--- src/rtl/mem_pkg.sv ---
// rtl/mem_pkg.sv - shared types and constants for the MEM stage and its SRAM controller
// Contents: controller state type, default SRAM byte base, SRAM address/data widths,
// phase-counter width.
package mem_pkg;

  typedef enum logic [1:0] {
    S_IDLE = 2'd0,
    S_LO   = 2'd1,
    S_HI   = 2'd2,
    S_DONE = 2'd3
  } state_t;

  localparam int SRAM_BASE_DEF = 1024;
  localparam int SRAM_AW       = 18;
  localparam int SRAM_DW       = 16;
  localparam int CNT_W         = 4;

endpackage

--- src/rtl/sram_ctrl.sv ---
// rtl/sram_ctrl.sv - two-phase 16-bit SRAM access controller for 32-bit words
// Purpose: splits one 32-bit access into a low and a high halfword phase, each
// SRAM_WAIT+1 cycles long, and assembles read data.
// Ports:
//   clk, rst        clock, asynchronous active-high reset
//   mem_r_en/w_en   access request (write wins when both are set)
//   addr_byte       byte address of the access
//   wdata           32-bit store data
//   sram_*          registered SRAM pins (address, WE_N, data out, OE), sram_dq_in read data
//   state           current controller state
//   read_data       assembled 32-bit read word
import mem_pkg::*;

module sram_ctrl #(
  parameter int SRAM_WAIT = 1,
  parameter int SRAM_BASE = SRAM_BASE_DEF
) (
  input  logic               clk,
  input  logic               rst,
  input  logic               mem_r_en,
  input  logic               mem_w_en,
  input  logic [31:0]        addr_byte,
  input  logic [31:0]        wdata,
  output logic [SRAM_AW-1:0] sram_addr,
  output logic               sram_we_n,
  output logic [SRAM_DW-1:0] sram_dq_out,
  output logic               sram_dq_oe,
  input  logic [SRAM_DW-1:0] sram_dq_in,
  output state_t             state,
  output logic [31:0]        read_data
);

  localparam logic [CNT_W-1:0] LAST = CNT_W'(SRAM_WAIT);

  state_t             state_q, state_d;
  logic [CNT_W-1:0]   cnt_q, cnt_d;
  logic [31:0]        rdata_q, rdata_d;
  logic [SRAM_AW-1:0] addr_q, addr_d;
  logic               we_n_q, we_n_d;
  logic               oe_q, oe_d;
  logic [SRAM_DW-1:0] dq_q, dq_d;

  logic        req;
  logic        is_write;
  logic        phase_end;
  logic [16:0] word_addr;

  assign req       = mem_r_en | mem_w_en;
  assign is_write  = mem_w_en;
  assign phase_end = (cnt_q == LAST);
  // Subtraction wraps modulo 2^32, truncation then wraps modulo 2^17 words.
  assign word_addr = 17'((addr_byte - 32'(SRAM_BASE)) >> 2);

  always_comb begin
    state_d = state_q;
    case (state_q)
      S_IDLE:  if (req)       state_d = S_LO;
      S_LO:    if (phase_end) state_d = S_HI;
      S_HI:    if (phase_end) state_d = S_DONE;
      default:                state_d = S_IDLE;
    endcase

    // Counter restarts on every state entry and only runs inside a phase.
    cnt_d = '0;
    if (state_d == state_q && (state_q == S_LO || state_q == S_HI))
      cnt_d = cnt_q + 1'b1;

    rdata_d = rdata_q;
    if (!is_write && phase_end) begin
      if (state_q == S_LO)      rdata_d[15:0]  = sram_dq_in;
      else if (state_q == S_HI) rdata_d[31:16] = sram_dq_in;
    end

    // Pins are registered from the next state so they line up with the state itself.
    addr_d = '0;
    we_n_d = 1'b1;
    oe_d   = 1'b0;
    dq_d   = '0;
    if (state_d == S_LO || state_d == S_HI) begin
      addr_d = {word_addr, state_d == S_HI};
      if (is_write) begin
        we_n_d = 1'b0;
        oe_d   = 1'b1;
        dq_d   = (state_d == S_HI) ? wdata[31:16] : wdata[15:0];
      end
    end
  end

  always_ff @(posedge clk or posedge rst) begin
    if (rst) begin
      state_q <= S_IDLE;
      cnt_q   <= '0;
      rdata_q <= '0;
      addr_q  <= '0;
      we_n_q  <= 1'b1;
      oe_q    <= 1'b0;
      dq_q    <= '0;
    end else begin
      state_q <= state_d;
      cnt_q   <= cnt_d;
      rdata_q <= rdata_d;
      addr_q  <= addr_d;
      we_n_q  <= we_n_d;
      oe_q    <= oe_d;
      dq_q    <= dq_d;
    end
  end

  assign state       = state_q;
  assign read_data   = rdata_q;
  assign sram_addr   = addr_q;
  assign sram_we_n   = we_n_q;
  assign sram_dq_out = dq_q;
  assign sram_dq_oe  = oe_q;

endmodule

--- src/rtl/mem_stage.sv ---
// rtl/mem_stage.sv - pipeline MEM stage with SRAM access and MEM/WB register
// Purpose: runs loads/stores through sram_ctrl, stalls the pipeline while an
// access is in flight and inserts bubbles into MEM/WB during the stall.
// Ports:
//   clk, rst                              clock, asynchronous active-high reset
//   WB_EN_In, MEM_R_EN_In, MEM_W_EN_In    controls from EXE
//   ALU_Res, Val_Rm, Dest                 address/result, store data, destination
//   ready                                 low freezes the upstream pipeline
//   WB_EN_Out, MEM_R_EN_Out, ALU_Res_Out,
//   Mem_Data, Dest_Out                    MEM/WB register outputs
//   SRAM_ADDR, SRAM_WE_N, SRAM_DQ_Out,
//   SRAM_DQ_OE, SRAM_DQ_In                SRAM pins
import mem_pkg::*;

module mem_stage #(
  parameter int SRAM_WAIT = 1,
  parameter int SRAM_BASE = SRAM_BASE_DEF
) (
  input  logic               clk,
  input  logic               rst,
  input  logic               WB_EN_In,
  input  logic               MEM_R_EN_In,
  input  logic               MEM_W_EN_In,
  input  logic [31:0]        ALU_Res,
  input  logic [31:0]        Val_Rm,
  input  logic [3:0]         Dest,
  output logic               ready,
  output logic               WB_EN_Out,
  output logic               MEM_R_EN_Out,
  output logic [31:0]        ALU_Res_Out,
  output logic [31:0]        Mem_Data,
  output logic [3:0]         Dest_Out,
  output logic [SRAM_AW-1:0] SRAM_ADDR,
  output logic               SRAM_WE_N,
  output logic [SRAM_DW-1:0] SRAM_DQ_Out,
  output logic               SRAM_DQ_OE,
  input  logic [SRAM_DW-1:0] SRAM_DQ_In
);

  state_t      state;
  logic [31:0] read_data;

  logic        wb_en_q, wb_en_d;
  logic        mem_r_q, mem_r_d;
  logic [31:0] alu_q, alu_d;
  logic [31:0] data_q, data_d;
  logic [3:0]  dest_q, dest_d;

  sram_ctrl #(
    .SRAM_WAIT (SRAM_WAIT),
    .SRAM_BASE (SRAM_BASE)
  ) u_sram_ctrl (
    .clk         (clk),
    .rst         (rst),
    .mem_r_en    (MEM_R_EN_In),
    .mem_w_en    (MEM_W_EN_In),
    .addr_byte   (ALU_Res),
    .wdata       (Val_Rm),
    .sram_addr   (SRAM_ADDR),
    .sram_we_n   (SRAM_WE_N),
    .sram_dq_out (SRAM_DQ_Out),
    .sram_dq_oe  (SRAM_DQ_OE),
    .sram_dq_in  (SRAM_DQ_In),
    .state       (state),
    .read_data   (read_data)
  );

  // Stall starts in the same cycle a request shows up in IDLE, so upstream freezes at once.
  assign ready = !((state == S_IDLE && (MEM_R_EN_In || MEM_W_EN_In)) ||
                   state == S_LO || state == S_HI);

  always_comb begin
    wb_en_d = 1'b0;
    mem_r_d = 1'b0;
    alu_d   = alu_q;
    data_d  = data_q;
    dest_d  = dest_q;
    if (ready) begin
      wb_en_d = WB_EN_In;
      mem_r_d = MEM_R_EN_In;
      alu_d   = ALU_Res;
      data_d  = read_data;
      dest_d  = Dest;
    end
  end

  always_ff @(posedge clk or posedge rst) begin
    if (rst) begin
      wb_en_q <= 1'b0;
      mem_r_q <= 1'b0;
      alu_q   <= '0;
      data_q  <= '0;
      dest_q  <= '0;
    end else begin
      wb_en_q <= wb_en_d;
      mem_r_q <= mem_r_d;
      alu_q   <= alu_d;
      data_q  <= data_d;
      dest_q  <= dest_d;
    end
  end

  assign WB_EN_Out    = wb_en_q;
  assign MEM_R_EN_Out = mem_r_q;
  assign ALU_Res_Out  = alu_q;
  assign Mem_Data     = data_q;
  assign Dest_Out     = dest_q;

endmodule

--- config.mk ---
export PLATFORM = asap7
export DESIGN_NAME = mem_stage
export DESIGN_NICKNAME = d
export VERILOG_FILES = /design/src/rtl/mem_pkg.sv /design/src/rtl/sram_ctrl.sv /design/src/rtl/mem_stage.sv
export SDC_FILE = /design/constraint.sdc
export NUM_CORES = 1
export LEC_CHECK = 0
export BUFFER_PORTS_ARGS = -buffer_cell BUFx2_ASAP7_75t_R
export CAP_MARGIN = 10
export CORE_UTILIZATION = 35
export CORNER = BC
export CTS_CLUSTER_SIZE = 20
export DETAILED_ROUTE_END_ITERATION = 7
export GPL_TIMING_DRIVEN = 0
export PLACE_DENSITY = 0.71
export SLEW_MARGIN = 20
export SYNTH_ARGS = -nofsm -noshare
export SYNTH_HDL_FRONTEND = slang
export SYNTH_SLANG_ARGS = --single-unit
--- constraint.sdc ---
# times in ps, capacitances in fF
create_clock -name clk -period 415 [get_ports clk]
set_input_delay 62.25 -clock clk [delete_from_list [all_inputs] [get_ports clk]]
set_output_delay 62.25 -clock clk [all_outputs]
set_load 3 [all_outputs]
==> key figures, run 1 <==
Detailed routing
  • Initial drt markers: roughly 120
  • Detailed-route DRC error count: 0
  • DR top layer: M5
  • ANT nets after route: 0
  • Wl on M2: between 600 and 700 um
  • Wire length on M3: between 800 and 900 um
  • Routed wire length per instance: ~1.8 um
  • M4 wire length: 217 um
  • Router iterations before antenna repair: 4
  • Vias: roughly 6.3k
  • Final Routed Wirelength: ~1900 um
  • Via-per-instance ratio: between 5 and 6

Placement
  • Detail Placement HPWL: 1460 um
  • Buffers added on ports: 195
  • Final Wtd Congestion: ~0.54
  • Pre-CTS setup slack: approximately 140 ps

Floorplanning
  • Starting Density: around 36%
  • Vertical extent of the die: 18.22 um
  • Die W: between 15 and 20 um
  • I/O pin count: around 200
  • Area of the die: about 330 um2
  • Placeable Area: 257.2 um2
  • Row count: 59

Worst setup path
  • Setup slack on the worst flop-to-flop path: 189 ps
  • Required time of the critical path: between 300 and 400 ps
  • Number of buffers and inverters on the critical path: 6
  • Family with the most delay on the worst path: buffers and inverters
  • Arrival time worst endpoint: approximately 270 ps
  • Critical path peak fanout: 10
  • Startpoint types: flip-flop
  • Endpoint of the worst register-to-register path: Mem_Data[8]
  • Ordered cell list for the critical path: INVx1, OR4x2, OA21x2, BUFx6f, INVx4, BUFx12f, BUFx12f, BUFx2
  • Largest stage delay on the critical path: between 50 and 60 ps
  • Critical Path Slowest Stage Cell: DFFASRHQNx1_ASAP7_75t_R
  • Startpoint of the lowest-slack register-to-register path: u_sram_ctrl.state[1]
  • Most prevalent standard cell on the critical path: BUFx12f_ASAP7_75t_R
  • Cell depth of the worst flop-to-flop path: 8
  • Classification of the worst setup path: reg -> out
  • Crit. End Element: primary output

Power and ir drop
  • Int Pwr: approximately 1.7 mW
  • Part of the power in combinational logic: a little under half
  • Net switching power: ~930 uW
  • Fraction of power consumed by sequential logic: a little over a third
  • Sw frac: around 35%
  • Fraction of power consumed by the clock network: a little under a fifth
  • Peak ir drop on the vdd network: ~6.2 mV
  • Cell area power density: 21360 nW/um2
  • LEAKAGE: ~62 nW

Synthesis
  • Synthesized area per cell: ~0.15 um2
  • FF+latch count, synth: 144
  • Dominant combinational cell family by area after synthesis: simple AND/OR/NAND/NOR gates
  • Instance count of the mapped netlist: around 600
  • Yosys warning count: 1
  • Area share of and/or/nand/nor cells after synthesis: between 10% and 20%
  • Share of the synthesized netlist area taken by xor and xnor gates: approximately 1.4%
  • Adder and majority gate portion of the synthesized area: 0%
  • Sequential share of the synthesized area: about 59%
  • Count of unique library cells instantiated by Yosys: 25
  • Synthesized cell area: between 90 and 100 um2
  • Fraction of the mapped netlist area in compound gates: 13.59%

Outcome
  • Status: completed

STA
  • Min setup slack post-route: around 80 ps
  • Final setup violation count: 0
  • Normalized max-slew margin: approximately 65%
  • Fin Clk Skew: around 3.6 ps
  • RSZ-0062 raised after global routing: no
  • Hold Fails Final Rpt: 0
  • Post-route fraction of the period consumed by the critical path: around four fifths
  • Final-report max-slew violation count: 0
  • Max Freq: roughly 3.0 GHz
  • Time the worst path needs with I/O delays and setup: roughly 340 ps
  • Worst Tran Pin Value: 110.6 ps
  • Setup TNS after final layout: 0 ps

Finish
  • Area delta synth->final: 33.15%
  • Most frequent standard cell in the layout excluding fill and tap cells: BUFx2_ASAP7_75t_R
  • Most frequent cells in the layout: BUFx2_ASAP7_75t_R (204), DFFASRHQNx1_ASAP7_75t_R (144), TIEHIx1_ASAP7_75t_R (144)
  • Share of final-layout standard cells stronger than drive strength 1: between 40% and 50%
  • Count of inserted antenna diode cells: 0
  • FILL cells: ~1.3k
  • Final net count: roughly 1.0k

Clock network
  • # H-tree levels: 4
  • Clock tree from TritonCTS: built
  • Clk sinks: between 100 and 150
  • Clk slew on worst S/H paths: 14 ps
  • Number of setup buffers added after CTS: 0
  • Clock root buffer: BUFx4_ASAP7_75t_R
  • Hold-fix buffers, CTS: 0
  • Number of gates given a new drive strength after cts: 0
  • Number of buffers created by CTS: 17
  • Insertion delay of the later-clocked pin in the worst-skew pair: between 60 and 70 ps
  • Maximum buffer depth of the clock tree: 2

Min path
  • Critical hold path startpoint: ALU_Res[6]
  • Hold WC Path Type: in -> reg
  • Min-Delay Path Depth: 2
  • Hold Path End: u_sram_ctrl.sram_addr[5]

Global routing
  • Global-route usage over all layers: under 10%
  • Maximum number of pins on one net before global-route repair: 60
  • Vias in the first global route: ~6k
  • First-pass GRT wire length: slightly below 3000 um
  • Leftover overflow at the end of global routing: 0

Flow run
  • Max-cap viol count: 0
-- sequential cells by signal, summed over array words and instances, names as in the netlist, 2 cells and up --
name,count
Dest_Out,4
u_sram_ctrl.sram_addr,18
ALU_Res_Out,32
u_sram_ctrl.cnt_q,4
u_sram_ctrl.sram_dq_out,16
u_sram_ctrl.read_data,32
u_sram_ctrl.state,2
Mem_Data,32
-- per-layer routing --
metal	global-route usage [%]	up-vias
M7	0	-
M1	-	2387
M4	3.265	128
M2	15.35	3404
M5	3.522	0
M6	0	0
M3	13.35	362
-- worst max-delay path by stage --
stage | from | endpoint | slack, ps | cells after the start
3_3_place_gp | rst | u_sram_ctrl.sram_we_n | 111 | 2
2_1_floorplan | rst | u_sram_ctrl.sram_we_n | 163 | 1
6_report | u_sram_ctrl.state[1] | ready | 80 | 8
4_1_cts | u_sram_ctrl.state[1] | ready | 80 | 8
3_5_place_dp | MEM_W_EN_In | ready | 140 | 8
5_1_grt | u_sram_ctrl.state[1] | ready | 70 | 8
-- layout make-up --
class | instances | area, um2 | area share, %
inverter | 118 | 5.293 | 4.318
buffer | 29 | 3.397 | 2.772
clock buffer | 17 | 3.368 | 2.748
tie | 144 | 6.299 | 5.139
tap | 118 | 3.441 | 2.808
sequential | 144 | 54.59 | 44.54
timing repair buffer | 197 | 14.86 | 12.12
clock inverter | 15 | 2.552 | 2.082
multi-input combinational | 305 | 28.77 | 23.47
-- synthesized netlist by cell type, drive strengths merged --
library cell | count | share of area [%]
DFFASRHQN | 144 | 59
INV | 118 | 5.7
OA21 | 89 | 9.9
AND2 | 75 | 7.1
NAND2 | 67 | 6.4
AO21 | 37 | 3.6
BUF | 29 | 3.7
AND3 | 16 | 1.5
XNOR2 | 6 | 1.0
OR3 | 5 | 0.48
OR4 | 3 | 0.35
OR2 | 2 | 0.19
XOR2 | 2 | 0.35
AND4 | 1 | 0.11
OAI21 | 1 | 0.13
OR5 | 1 | 0.13
TIEHI | 1 | 0.048
-- metrics by stage --
stage               cells  power [mW]  hold slack [ps]  util, %  instance area (um2)
floorplan             740       1.855            48.06        -                98.31
global placement     1053       2.129            48.79    45.09                116.0
detailed placement   1055       2.139            48.74    45.35                116.6
CTS                  1087       2.637            6.395    47.65                122.6
global route         1087       2.710            4.570    47.65                122.6
finish               1087       2.617            8.283    47.65                122.6
-- power groups by stage --
stage	Sequential [mW]	Combinational [mW]	Clock, mW
global placement	0.934	1.20	0
detailed placement	0.933	1.21	0
finish	0.921	1.20	0.498
global route	0.931	1.26	0.523
floorplan	0.926	0.929	0
CTS	0.922	1.21	0.505
-- kinds of logic after synthesis --
group	after synthesis
xor+xnor	8
buf+inv	147
simple gates	170
flops	144
other cells	1
compound gates	127
No activity file was read; power rests on OpenSTA's default activity.
==> run 2: changes to the inputs <==
ABC_AREA = 1   (was default)
PLACE_DENSITY = 0.69   (was 0.71)
clock period = 336 ps   (was 415 ps; I/O delays follow)
==> run 2 against run 1 <==
  * Sequential share of layout area fell by 2.5 points
  * First-iteration DRC count fell by 28%
  * Final area rose by 5.9%
  * Utilization fell by 0.26 points
  * Largest power group unchanged
  * Combinational power rose by 22%
  * Count of clock-buffer cells in the layout rose by 5
  * Sequential power rose by 22%
  * Hold slack got worse by 3.9 ps
==> key figures, run 2 <==
Outcome
  • Status: completed

STA
  • Time the worst path needs with I/O delays and setup: 321.9 ps
  • Hold Fails Final Rpt: 0 (unchanged)
  • RSZ-0062 raised after global routing: no
  • Setup TNS after final layout: 0 ps (unchanged)
  • Final-report max-slew violation count: 0 (unchanged)
  • Min setup slack post-route: 14.15 ps (-65.71 ps)
  • Worst Hold Slack: 4.407 ps (-3.876 ps)
  • Worst Tran Pin Value: 110.9 ps (+0.3056 ps)
  • Normalized max-slew margin: 65.34% (-0.095 points)
  • Final setup violation count: 0 (unchanged)
  • Fin Clk Skew: 4.135 ps (+0.5212 ps)
  • Max Freq: 3.107 GHz
  • Post-route fraction of the period consumed by the critical path: 95.79%

Clock network
  • Clk slew on worst S/H paths: 12 ps (-2 ps)
  • # H-tree levels: 4 (unchanged)
  • Clock root buffer: BUFx4_ASAP7_75t_R
  • Maximum buffer depth of the clock tree: 2 (unchanged)
  • Clock tree from TritonCTS: built
  • Number of buffers created by CTS: 17 (unchanged)
  • Clk sinks: 144 (unchanged)
  • Insertion delay of the later-clocked pin in the worst-skew pair: 65 ps (+3 ps)
  • Number of setup buffers added after CTS: 0 (unchanged)

Min path
  • Hold Path End: ALU_Res_Out[15]
  • Min-Delay Path Depth: 2 (unchanged)
  • Critical hold path startpoint: ALU_Res[15]
  • Hold WC Path Type: in -> reg

Worst setup path
  • Critical path peak fanout: 10 (unchanged)
  • Endpoint of the worst register-to-register path: u_sram_ctrl.sram_dq_out[8]
  • Startpoint of the lowest-slack register-to-register path: u_sram_ctrl.state[0]
  • Crit. End Element: primary output
  • Required time of the critical path: 286 ps (-67 ps)
  • Startpoint types: flip-flop
  • Classification of the worst setup path: reg -> out
  • Setup slack on the worst flop-to-flop path: 71 ps (-118 ps)
  • Arrival time worst endpoint: 271 ps (about the same)
  • Cell depth of the worst flop-to-flop path: 10 (+2)

Power and ir drop
  • Fraction of power consumed by sequential logic: 34.6% (-0.6 points)
  • LEAKAGE: 56.07 nW (-9.0%)
  • Peak ir drop on the vdd network: 9.685 mV (+56%)
  • Cell area power density: 25050 nW/um2 (+17%)
  • Fraction of power consumed by the clock network: 20.5% (+1.5 points)
  • Part of the power in combinational logic: 44.9% (-0.9 points)
  • Sw frac: 39.01% (+3.6 points)
  • Int Pwr: 1.983 mW (+17%)
  • Net switching power: 1.268 mW (+37%)

Global routing
  • Global-route usage over all layers: 7.130% (about the same)
  • Maximum number of pins on one net before global-route repair: 60 (unchanged)
  • Leftover overflow at the end of global routing: 0 (unchanged)
  • First-pass GRT wire length: 3144 um (+5.5%)
  • Vias in the first global route: 6600 (+9.9%)

Detailed routing
  • Initial drt markers: 84 (-28%)
  • Routed wire length per instance: 1.585 um (-10%)
  • Final Routed Wirelength: 1972 um (+3.0%)
  • ANT nets after route: 0 (unchanged)
  • Router iterations before antenna repair: 4 (unchanged)
  • Via-per-instance ratio: 5.369 (-7.1%)
  • Detailed-route DRC error count: 0 (unchanged)
  • Vias: 6679 (+6.3%)

Floorplanning
  • Die W: 18.66 um (+2.4%)
  • Starting Density: 35.47% (-0.32 points)
  • Placeable Area: 273.9 um2 (+6.5%)
  • Area of the die: 348.2 um2 (+4.9%)
  • Row count: 61 (+3.4%)
  • Vertical extent of the die: 18.66 um (+2.4%)
  • I/O pin count: 196 (unchanged)

Synthesis
  • Yosys warning count: 1 (unchanged)
  • Synthesized cell area: 97.16 um2 (+5.6%)
  • Count of unique library cells instantiated by Yosys: 19 (-24%)
  • Instance count of the mapped netlist: 715 (+20%)
  • Fraction of registers with async set or reset after synthesis: 100.0% (unchanged)
  • Synthesized area per cell: 0.1359 um2 (-12%)
  • Top cells by area in the synthesized netlist: DFFASRHQNx1_ASAP7_75t_R (56%), NOR2x1_ASAP7_75t_R (14%), INVx1_ASAP7_75t_R (9.2%)
  • Proportion of netlist area held by the largest area contributor: 56.18% (-3.1 points)
  • Cell type with the highest aggregate area in the netlist: DFFASRHQNx1_ASAP7_75t_R
  • FF+latch count, synth: 144 (unchanged)
  • Most common cell in the netlist: INVx1_ASAP7_75t_R
  • Leading register cell type out of synthesis: DFFASRHQNx1_ASAP7_75t_R
  • Sequential share of the synthesized area: 56.18% (-3.1 points)
  • Most common library cells after synthesis: INVx1_ASAP7_75t_R (205), NOR2x1_ASAP7_75t_R (152), DFFASRHQNx1_ASAP7_75t_R (144)

Finish
  • Count of inserted antenna diode cells: 0 (unchanged)
  • FILL cells: 1437 (+8.1%)
  • Share of final-layout standard cells stronger than drive strength 1: 29.68% (-16 points)
  • Most frequent cells in the layout: BUFx2_ASAP7_75t_R (255), INVx1_ASAP7_75t_R (204), NOR2x1_ASAP7_75t_R (152)
  • Area delta synth->final: 33.61%
  • Most frequent standard cell in the layout excluding fill and tap cells: BUFx2_ASAP7_75t_R
  • Finished Core Util: 47.39% (-0.26 points)
  • Final net count: 1198 (+15%)

Placement
  • Final Wtd Congestion: 0.5299 (-2.1%)
  • Pre-CTS setup slack: 72.19 ps (-67.70 ps)
  • Detail Placement HPWL: 1517 um (+3.9%)
  • Buffers added on ports: 195 (unchanged)

Flow run
  • Max-cap viol count: 0 (unchanged)
run 2: changes by cell type in the layout (fill, tap and decap cells not counted), moves of 6 or more:
cell,previous run,this run
AO21x1_ASAP7_75t_R,32,101
AND2x2_ASAP7_75t_R,75,18
NAND2x1_ASAP7_75t_R,67,11
AOI21x1_ASAP7_75t_R,0,19
NOR2x2_ASAP7_75t_R,0,10
OAI21x1_ASAP7_75t_R,1,7
NOR2x1_ASAP7_75t_R,0,152
OA21x2_ASAP7_75t_R,89,5
BUFx2_ASAP7_75t_R,204,255
INVx1_ASAP7_75t_R,114,204
BUFx6f_ASAP7_75t_R,8,1
BUFx3_ASAP7_75t_R,9,0
AND3x1_ASAP7_75t_R,16,4
XNOR2x2_ASAP7_75t_R,6,0
run 2: cell type report:
| class | count | area (um2) | area share (%) |
|---|---|---|---|
| sequential | 144 | 54.59 | 42.05 |
| timing repair buffer | 232 | 17.41 | 13.41 |
| inverter | 209 | 9.244 | 7.120 |
| tie | 144 | 6.299 | 4.852 |
| tap | 122 | 3.558 | 2.740 |
| clock buffer | 22 | 4.534 | 3.493 |
| clock inverter | 10 | 0.8602 | 0.6626 |
| multi-input combinational | 334 | 31.10 | 23.96 |
| buffer | 27 | 2.231 | 1.718 |
run 2: power by group through the flow:
| stage | Clock [mW] | Combinational (mW) | Sequential, mW |
|---|---|---|---|
| CTS | 0.677 | 1.48 | 1.13 |
| finish | 0.668 | 1.46 | 1.12 |
| floorplan | 0 | 1.10 | 1.13 |
| global route | 0.697 | 1.54 | 1.14 |
| detailed placement | 0 | 1.46 | 1.14 |
| global placement | 0 | 1.45 | 1.14 |
run 2: stage by stage:
step	power (mW)	std cells	instance area (um2)
2_1_floorplan	2.221	858	103.4
3_3_place_gp	2.589	1175	121.2
3_5_place_dp	2.602	1177	121.9
4_1_cts	3.280	1241	129.6
5_1_grt	3.374	1244	129.8
6_report	3.252	1244	129.8
run 2: cells by family after synthesis:
group,count (synthesis),synth area share (%)
other cells,1,0.04502
simple gates,201,19.10
flops,144,56.18
buf+inv,236,11.76
compound gates,132,12.74
xor+xnor,1,0.1651
run 2: layer usage:
layer / GRT usage, % / routed length, um / vias to the layer above
M5: 2.675 / 95 / 0
M1: - / - / 2702
M4: 3.862 / 211 / 105
M2: 14.94 / 732 / 3528
M3: 13.86 / 934 / 344
M6: 0 / 0 / 0
M7: 0 / 0 / -
run 2: what timing repair did:
action                                 4_1_cts  5_1_grt
endpoints found under the hold margin       39        3
hold buffers                                32        3
gates resized for setup                      0        0
run 2: worst max-delay path by stage:
| stage | end | slack (ps) | startpoint |
|---|---|---|---|
| after floorplan | u_sram_ctrl.sram_we_n | 96 | rst |
| after CTS | ready | 11 | u_sram_ctrl.state[0] |
| after detailed placement | u_sram_ctrl.sram_dq_out[11] | 72 | u_sram_ctrl.state[0] |
| final | ready | 14 | u_sram_ctrl.state[0] |
| after global routing | ready | 0.4 | u_sram_ctrl.state[0] |
| after global placement | u_sram_ctrl.sram_we_n | 24 | rst |
run 2: worst max-delay path, cell delays in order, from the launching register on:
cell	delay, ps
DFFASRHQNx1_ASAP7_75t_R	58
AND2x2_ASAP7_75t_R	23
NAND2x1_ASAP7_75t_R	15
INVx1_ASAP7_75t_R	8
AO21x1_ASAP7_75t_R	20
BUFx2_ASAP7_75t_R	28
BUFx2_ASAP7_75t_R	30
BUFx2_ASAP7_75t_R	22
==> run 3: changes to the inputs <==
CELL_PAD_IN_SITES_DETAIL_PLACEMENT = 0   (was default)
CELL_PAD_IN_SITES_GLOBAL_PLACEMENT = 2   (was default)
PLACE_DENSITY = 0.94   (was 0.69)
==> run 3 against run 2 <==
  * Non-clock buffer count increased by 2
  * Setup slack improved by 1.1 ps
  * Sequential power about the same
  * Sequential share of layout area increased by 0.11 points
  * Die area unchanged
==> key figures, run 3 (synthesized netlist as in run 2, its figures left out) <==
Detailed routing
  • ANT nets after route: 0 (unchanged)
  • Routed wire length per instance: 1.696 um (+7.0%)
  • Vias: 6903 (+3.4%)
  • Detailed-route DRC error count: 0 (unchanged)
  • Router iterations before antenna repair: 4 (unchanged)
  • Via-per-instance ratio: 5.540 (+3.2%)
  • Initial drt markers: 123 (+46%)
  • Final Routed Wirelength: 2113 um (+7.2%)

Floorplanning
  • I/O pin count: 196 (unchanged)
  • Vertical extent of the die: 18.66 um (unchanged)
  • Area of the die: 348.2 um2 (unchanged)
  • Die W: 18.66 um (unchanged)
  • Row count: 61 (unchanged)
  • Placeable Area: 273.9 um2 (unchanged)
  • Starting Density: 35.47% (unchanged)

STA
  • Setup TNS after final layout: 0 ps (unchanged)
  • Post-route fraction of the period consumed by the critical path: 95.48% (-0.31 points)
  • Hold Fails Final Rpt: 0 (unchanged)
  • Normalized max-slew margin: 65.93% (+0.59 points)
  • Max Freq: 3.117 GHz (+0.33%)
  • RSZ-0062 raised after global routing: no
  • Time the worst path needs with I/O delays and setup: 320.8 ps (-1.056 ps)
  • Final-report max-slew violation count: 0 (unchanged)
  • Fin Clk Skew: 4.517 ps (+0.3813 ps)
  • Worst Hold Slack: 4.575 ps (+0.1684 ps)
  • Final setup violation count: 0 (unchanged)
  • Worst Tran Pin Value: 109.0 ps (-1.904 ps)

Finish
  • Count of inserted antenna diode cells: 0 (unchanged)
  • FILL cells: 1524 (+6.1%)
  • Most frequent standard cell in the layout excluding fill and tap cells: BUFx2_ASAP7_75t_R
  • Area delta synth->final: 33.25%
  • Final net count: 1200 (+0.17%)
  • Number of cells in the finished layout apart from fillers: 1246 (+0.16%)
  • Share of final-layout standard cells stronger than drive strength 1: 29.80% (+0.13 points)
  • Most frequent cells in the layout: BUFx2_ASAP7_75t_R (258), INVx1_ASAP7_75t_R (204), NOR2x1_ASAP7_75t_R (152)

Global routing
  • Maximum number of pins on one net before global-route repair: 59 (-1.7%)
  • Leftover overflow at the end of global routing: 0 (unchanged)
  • Vias in the first global route: 6678 (+1.2%)
  • Global-route usage over all layers: 7.551% (+0.42 points)
  • First-pass GRT wire length: 3309 um (+5.2%)

Min path
  • Hold WC Path Type: in -> reg

Worst setup path
  • Critical path peak fanout: 10 (unchanged)
  • Arrival time worst endpoint: 270 ps (about the same)
  • Required time of the critical path: 286 ps (about the same)
  • Crit. End Element: primary output
  • Startpoint types: flip-flop
  • Classification of the worst setup path: reg -> out

Clock network
  • Maximum buffer depth of the clock tree: 2 (unchanged)
  • Clk slew on worst S/H paths: 12 ps (about the same)
  • # H-tree levels: 4 (unchanged)
  • Number of gates given a new drive strength after cts: 0 (unchanged)
  • Clk sinks: 144 (unchanged)
  • Clock tree from TritonCTS: built
  • Insertion delay of the later-clocked pin in the worst-skew pair: 63 ps (-2 ps)
  • Number of buffers created by CTS: 17 (unchanged)
  • Clock root buffer: BUFx4_ASAP7_75t_R

Placement
  • Final Wtd Congestion: 0.5309 (+0.19%)
  • Detail Placement HPWL: 1577 um (+4.0%)
  • Buffers added on ports: 195 (unchanged)
  • Cell Count Post-Placement: 1177 (unchanged)

Power and ir drop
  • Overall power after layout: 3.214 mW (-1.2%)
  • Peak ir drop on the vdd network: 8.957 mV (-7.5%)
  • Cell area power density: 24820 nW/um2 (-0.89%)
  • LEAKAGE: 55.58 nW (-0.87%)

Flow run
  • Max-cap viol count: 0 (unchanged)

Outcome
  • Status: completed
==> run 3: metrics by stage <==
stage	setup slack [ps]	area (um2)	util [%]
finish	15.20	129.5	47.26
global route	2.659	129.5	47.26
CTS	6.779	129.1	47.13
detailed placement	68.38	121.9	44.49
global placement	28.09	121.2	44.25
floorplan	95.78	103.4	-
==> run 3: layer usage <==
metal  global-route usage, %  up-vias  wire length (um)
M1                         -     2706                 -
M2                     16.59     3683               798
M3                     14.34      402               961
M4                     3.692      112               253
M5                     2.864        0               100
M6                         0        0                 0
M7                         0        -                 0
==> run 3: power breakdown <==
group | internal [mW] | switching, mW | total, mW
registers | 0.972 | 0.150 | 1.12
clock network | 0.342 | 0.273 | 0.615
logic | 0.615 | 0.861 | 1.48
total | 1.93 | 1.28 | 3.21
==> run 3: worst paths after layout <==
kind                                               start                          to  slack, ps  depth (start not counted)
max in group asynchronous                            rst       u_sram_ctrl.sram_we_n        220                          4
min in group asynchronous                            rst                 Dest_Out[0]         12                          3
worst max-delay path                u_sram_ctrl.state[1]                       ready         15                          7
worst min-delay path                         ALU_Res[15]             ALU_Res_Out[15]          5                          2
worst min register to register  u_sram_ctrl.read_data[1]                 Mem_Data[1]         45                          2
worst max register to register      u_sram_ctrl.state[0]  u_sram_ctrl.sram_dq_out[7]         71                         11
==> run 3: worst max-delay path, stage by stage, from the launching register on <==
cell and delay (ps):
DFFASRHQNx1_ASAP7_75t_R 54, AND2x2_ASAP7_75t_R 23, NAND2x1_ASAP7_75t_R 15, INVx1_ASAP7_75t_R 8, AO21x1_ASAP7_75t_R 20, BUFx2_ASAP7_75t_R 29, BUFx2_ASAP7_75t_R 31, BUFx2_ASAP7_75t_R 22
==> run 3: final cells by class <==
class                           instances  area, um2  share of cell area [%]
Clock buffer                           21      3.922                   3.029
Multi-Input combinational cell        334      31.10                   24.02
Timing Repair Buffer                  234      17.57                   13.57
Tie cell                              144      6.299                   4.865
Sequential cell                       144      54.59                   42.16
Tap cell                              122      3.558                   2.748
Inverter                              209      9.244                   7.140
Buffer                                 27      2.231                   1.723
Clock inverter                         11     0.9623                  0.7432
==> run 3: repair_timing <==
| action | CTS | global route |
|---|---|---|
| hold buffers | 32 | 4 |
| setup buffers | 0 | 1 |
| endpoints found under the setup margin | 0 | 1 |
| hold endpoints to repair | 38 | 14 |
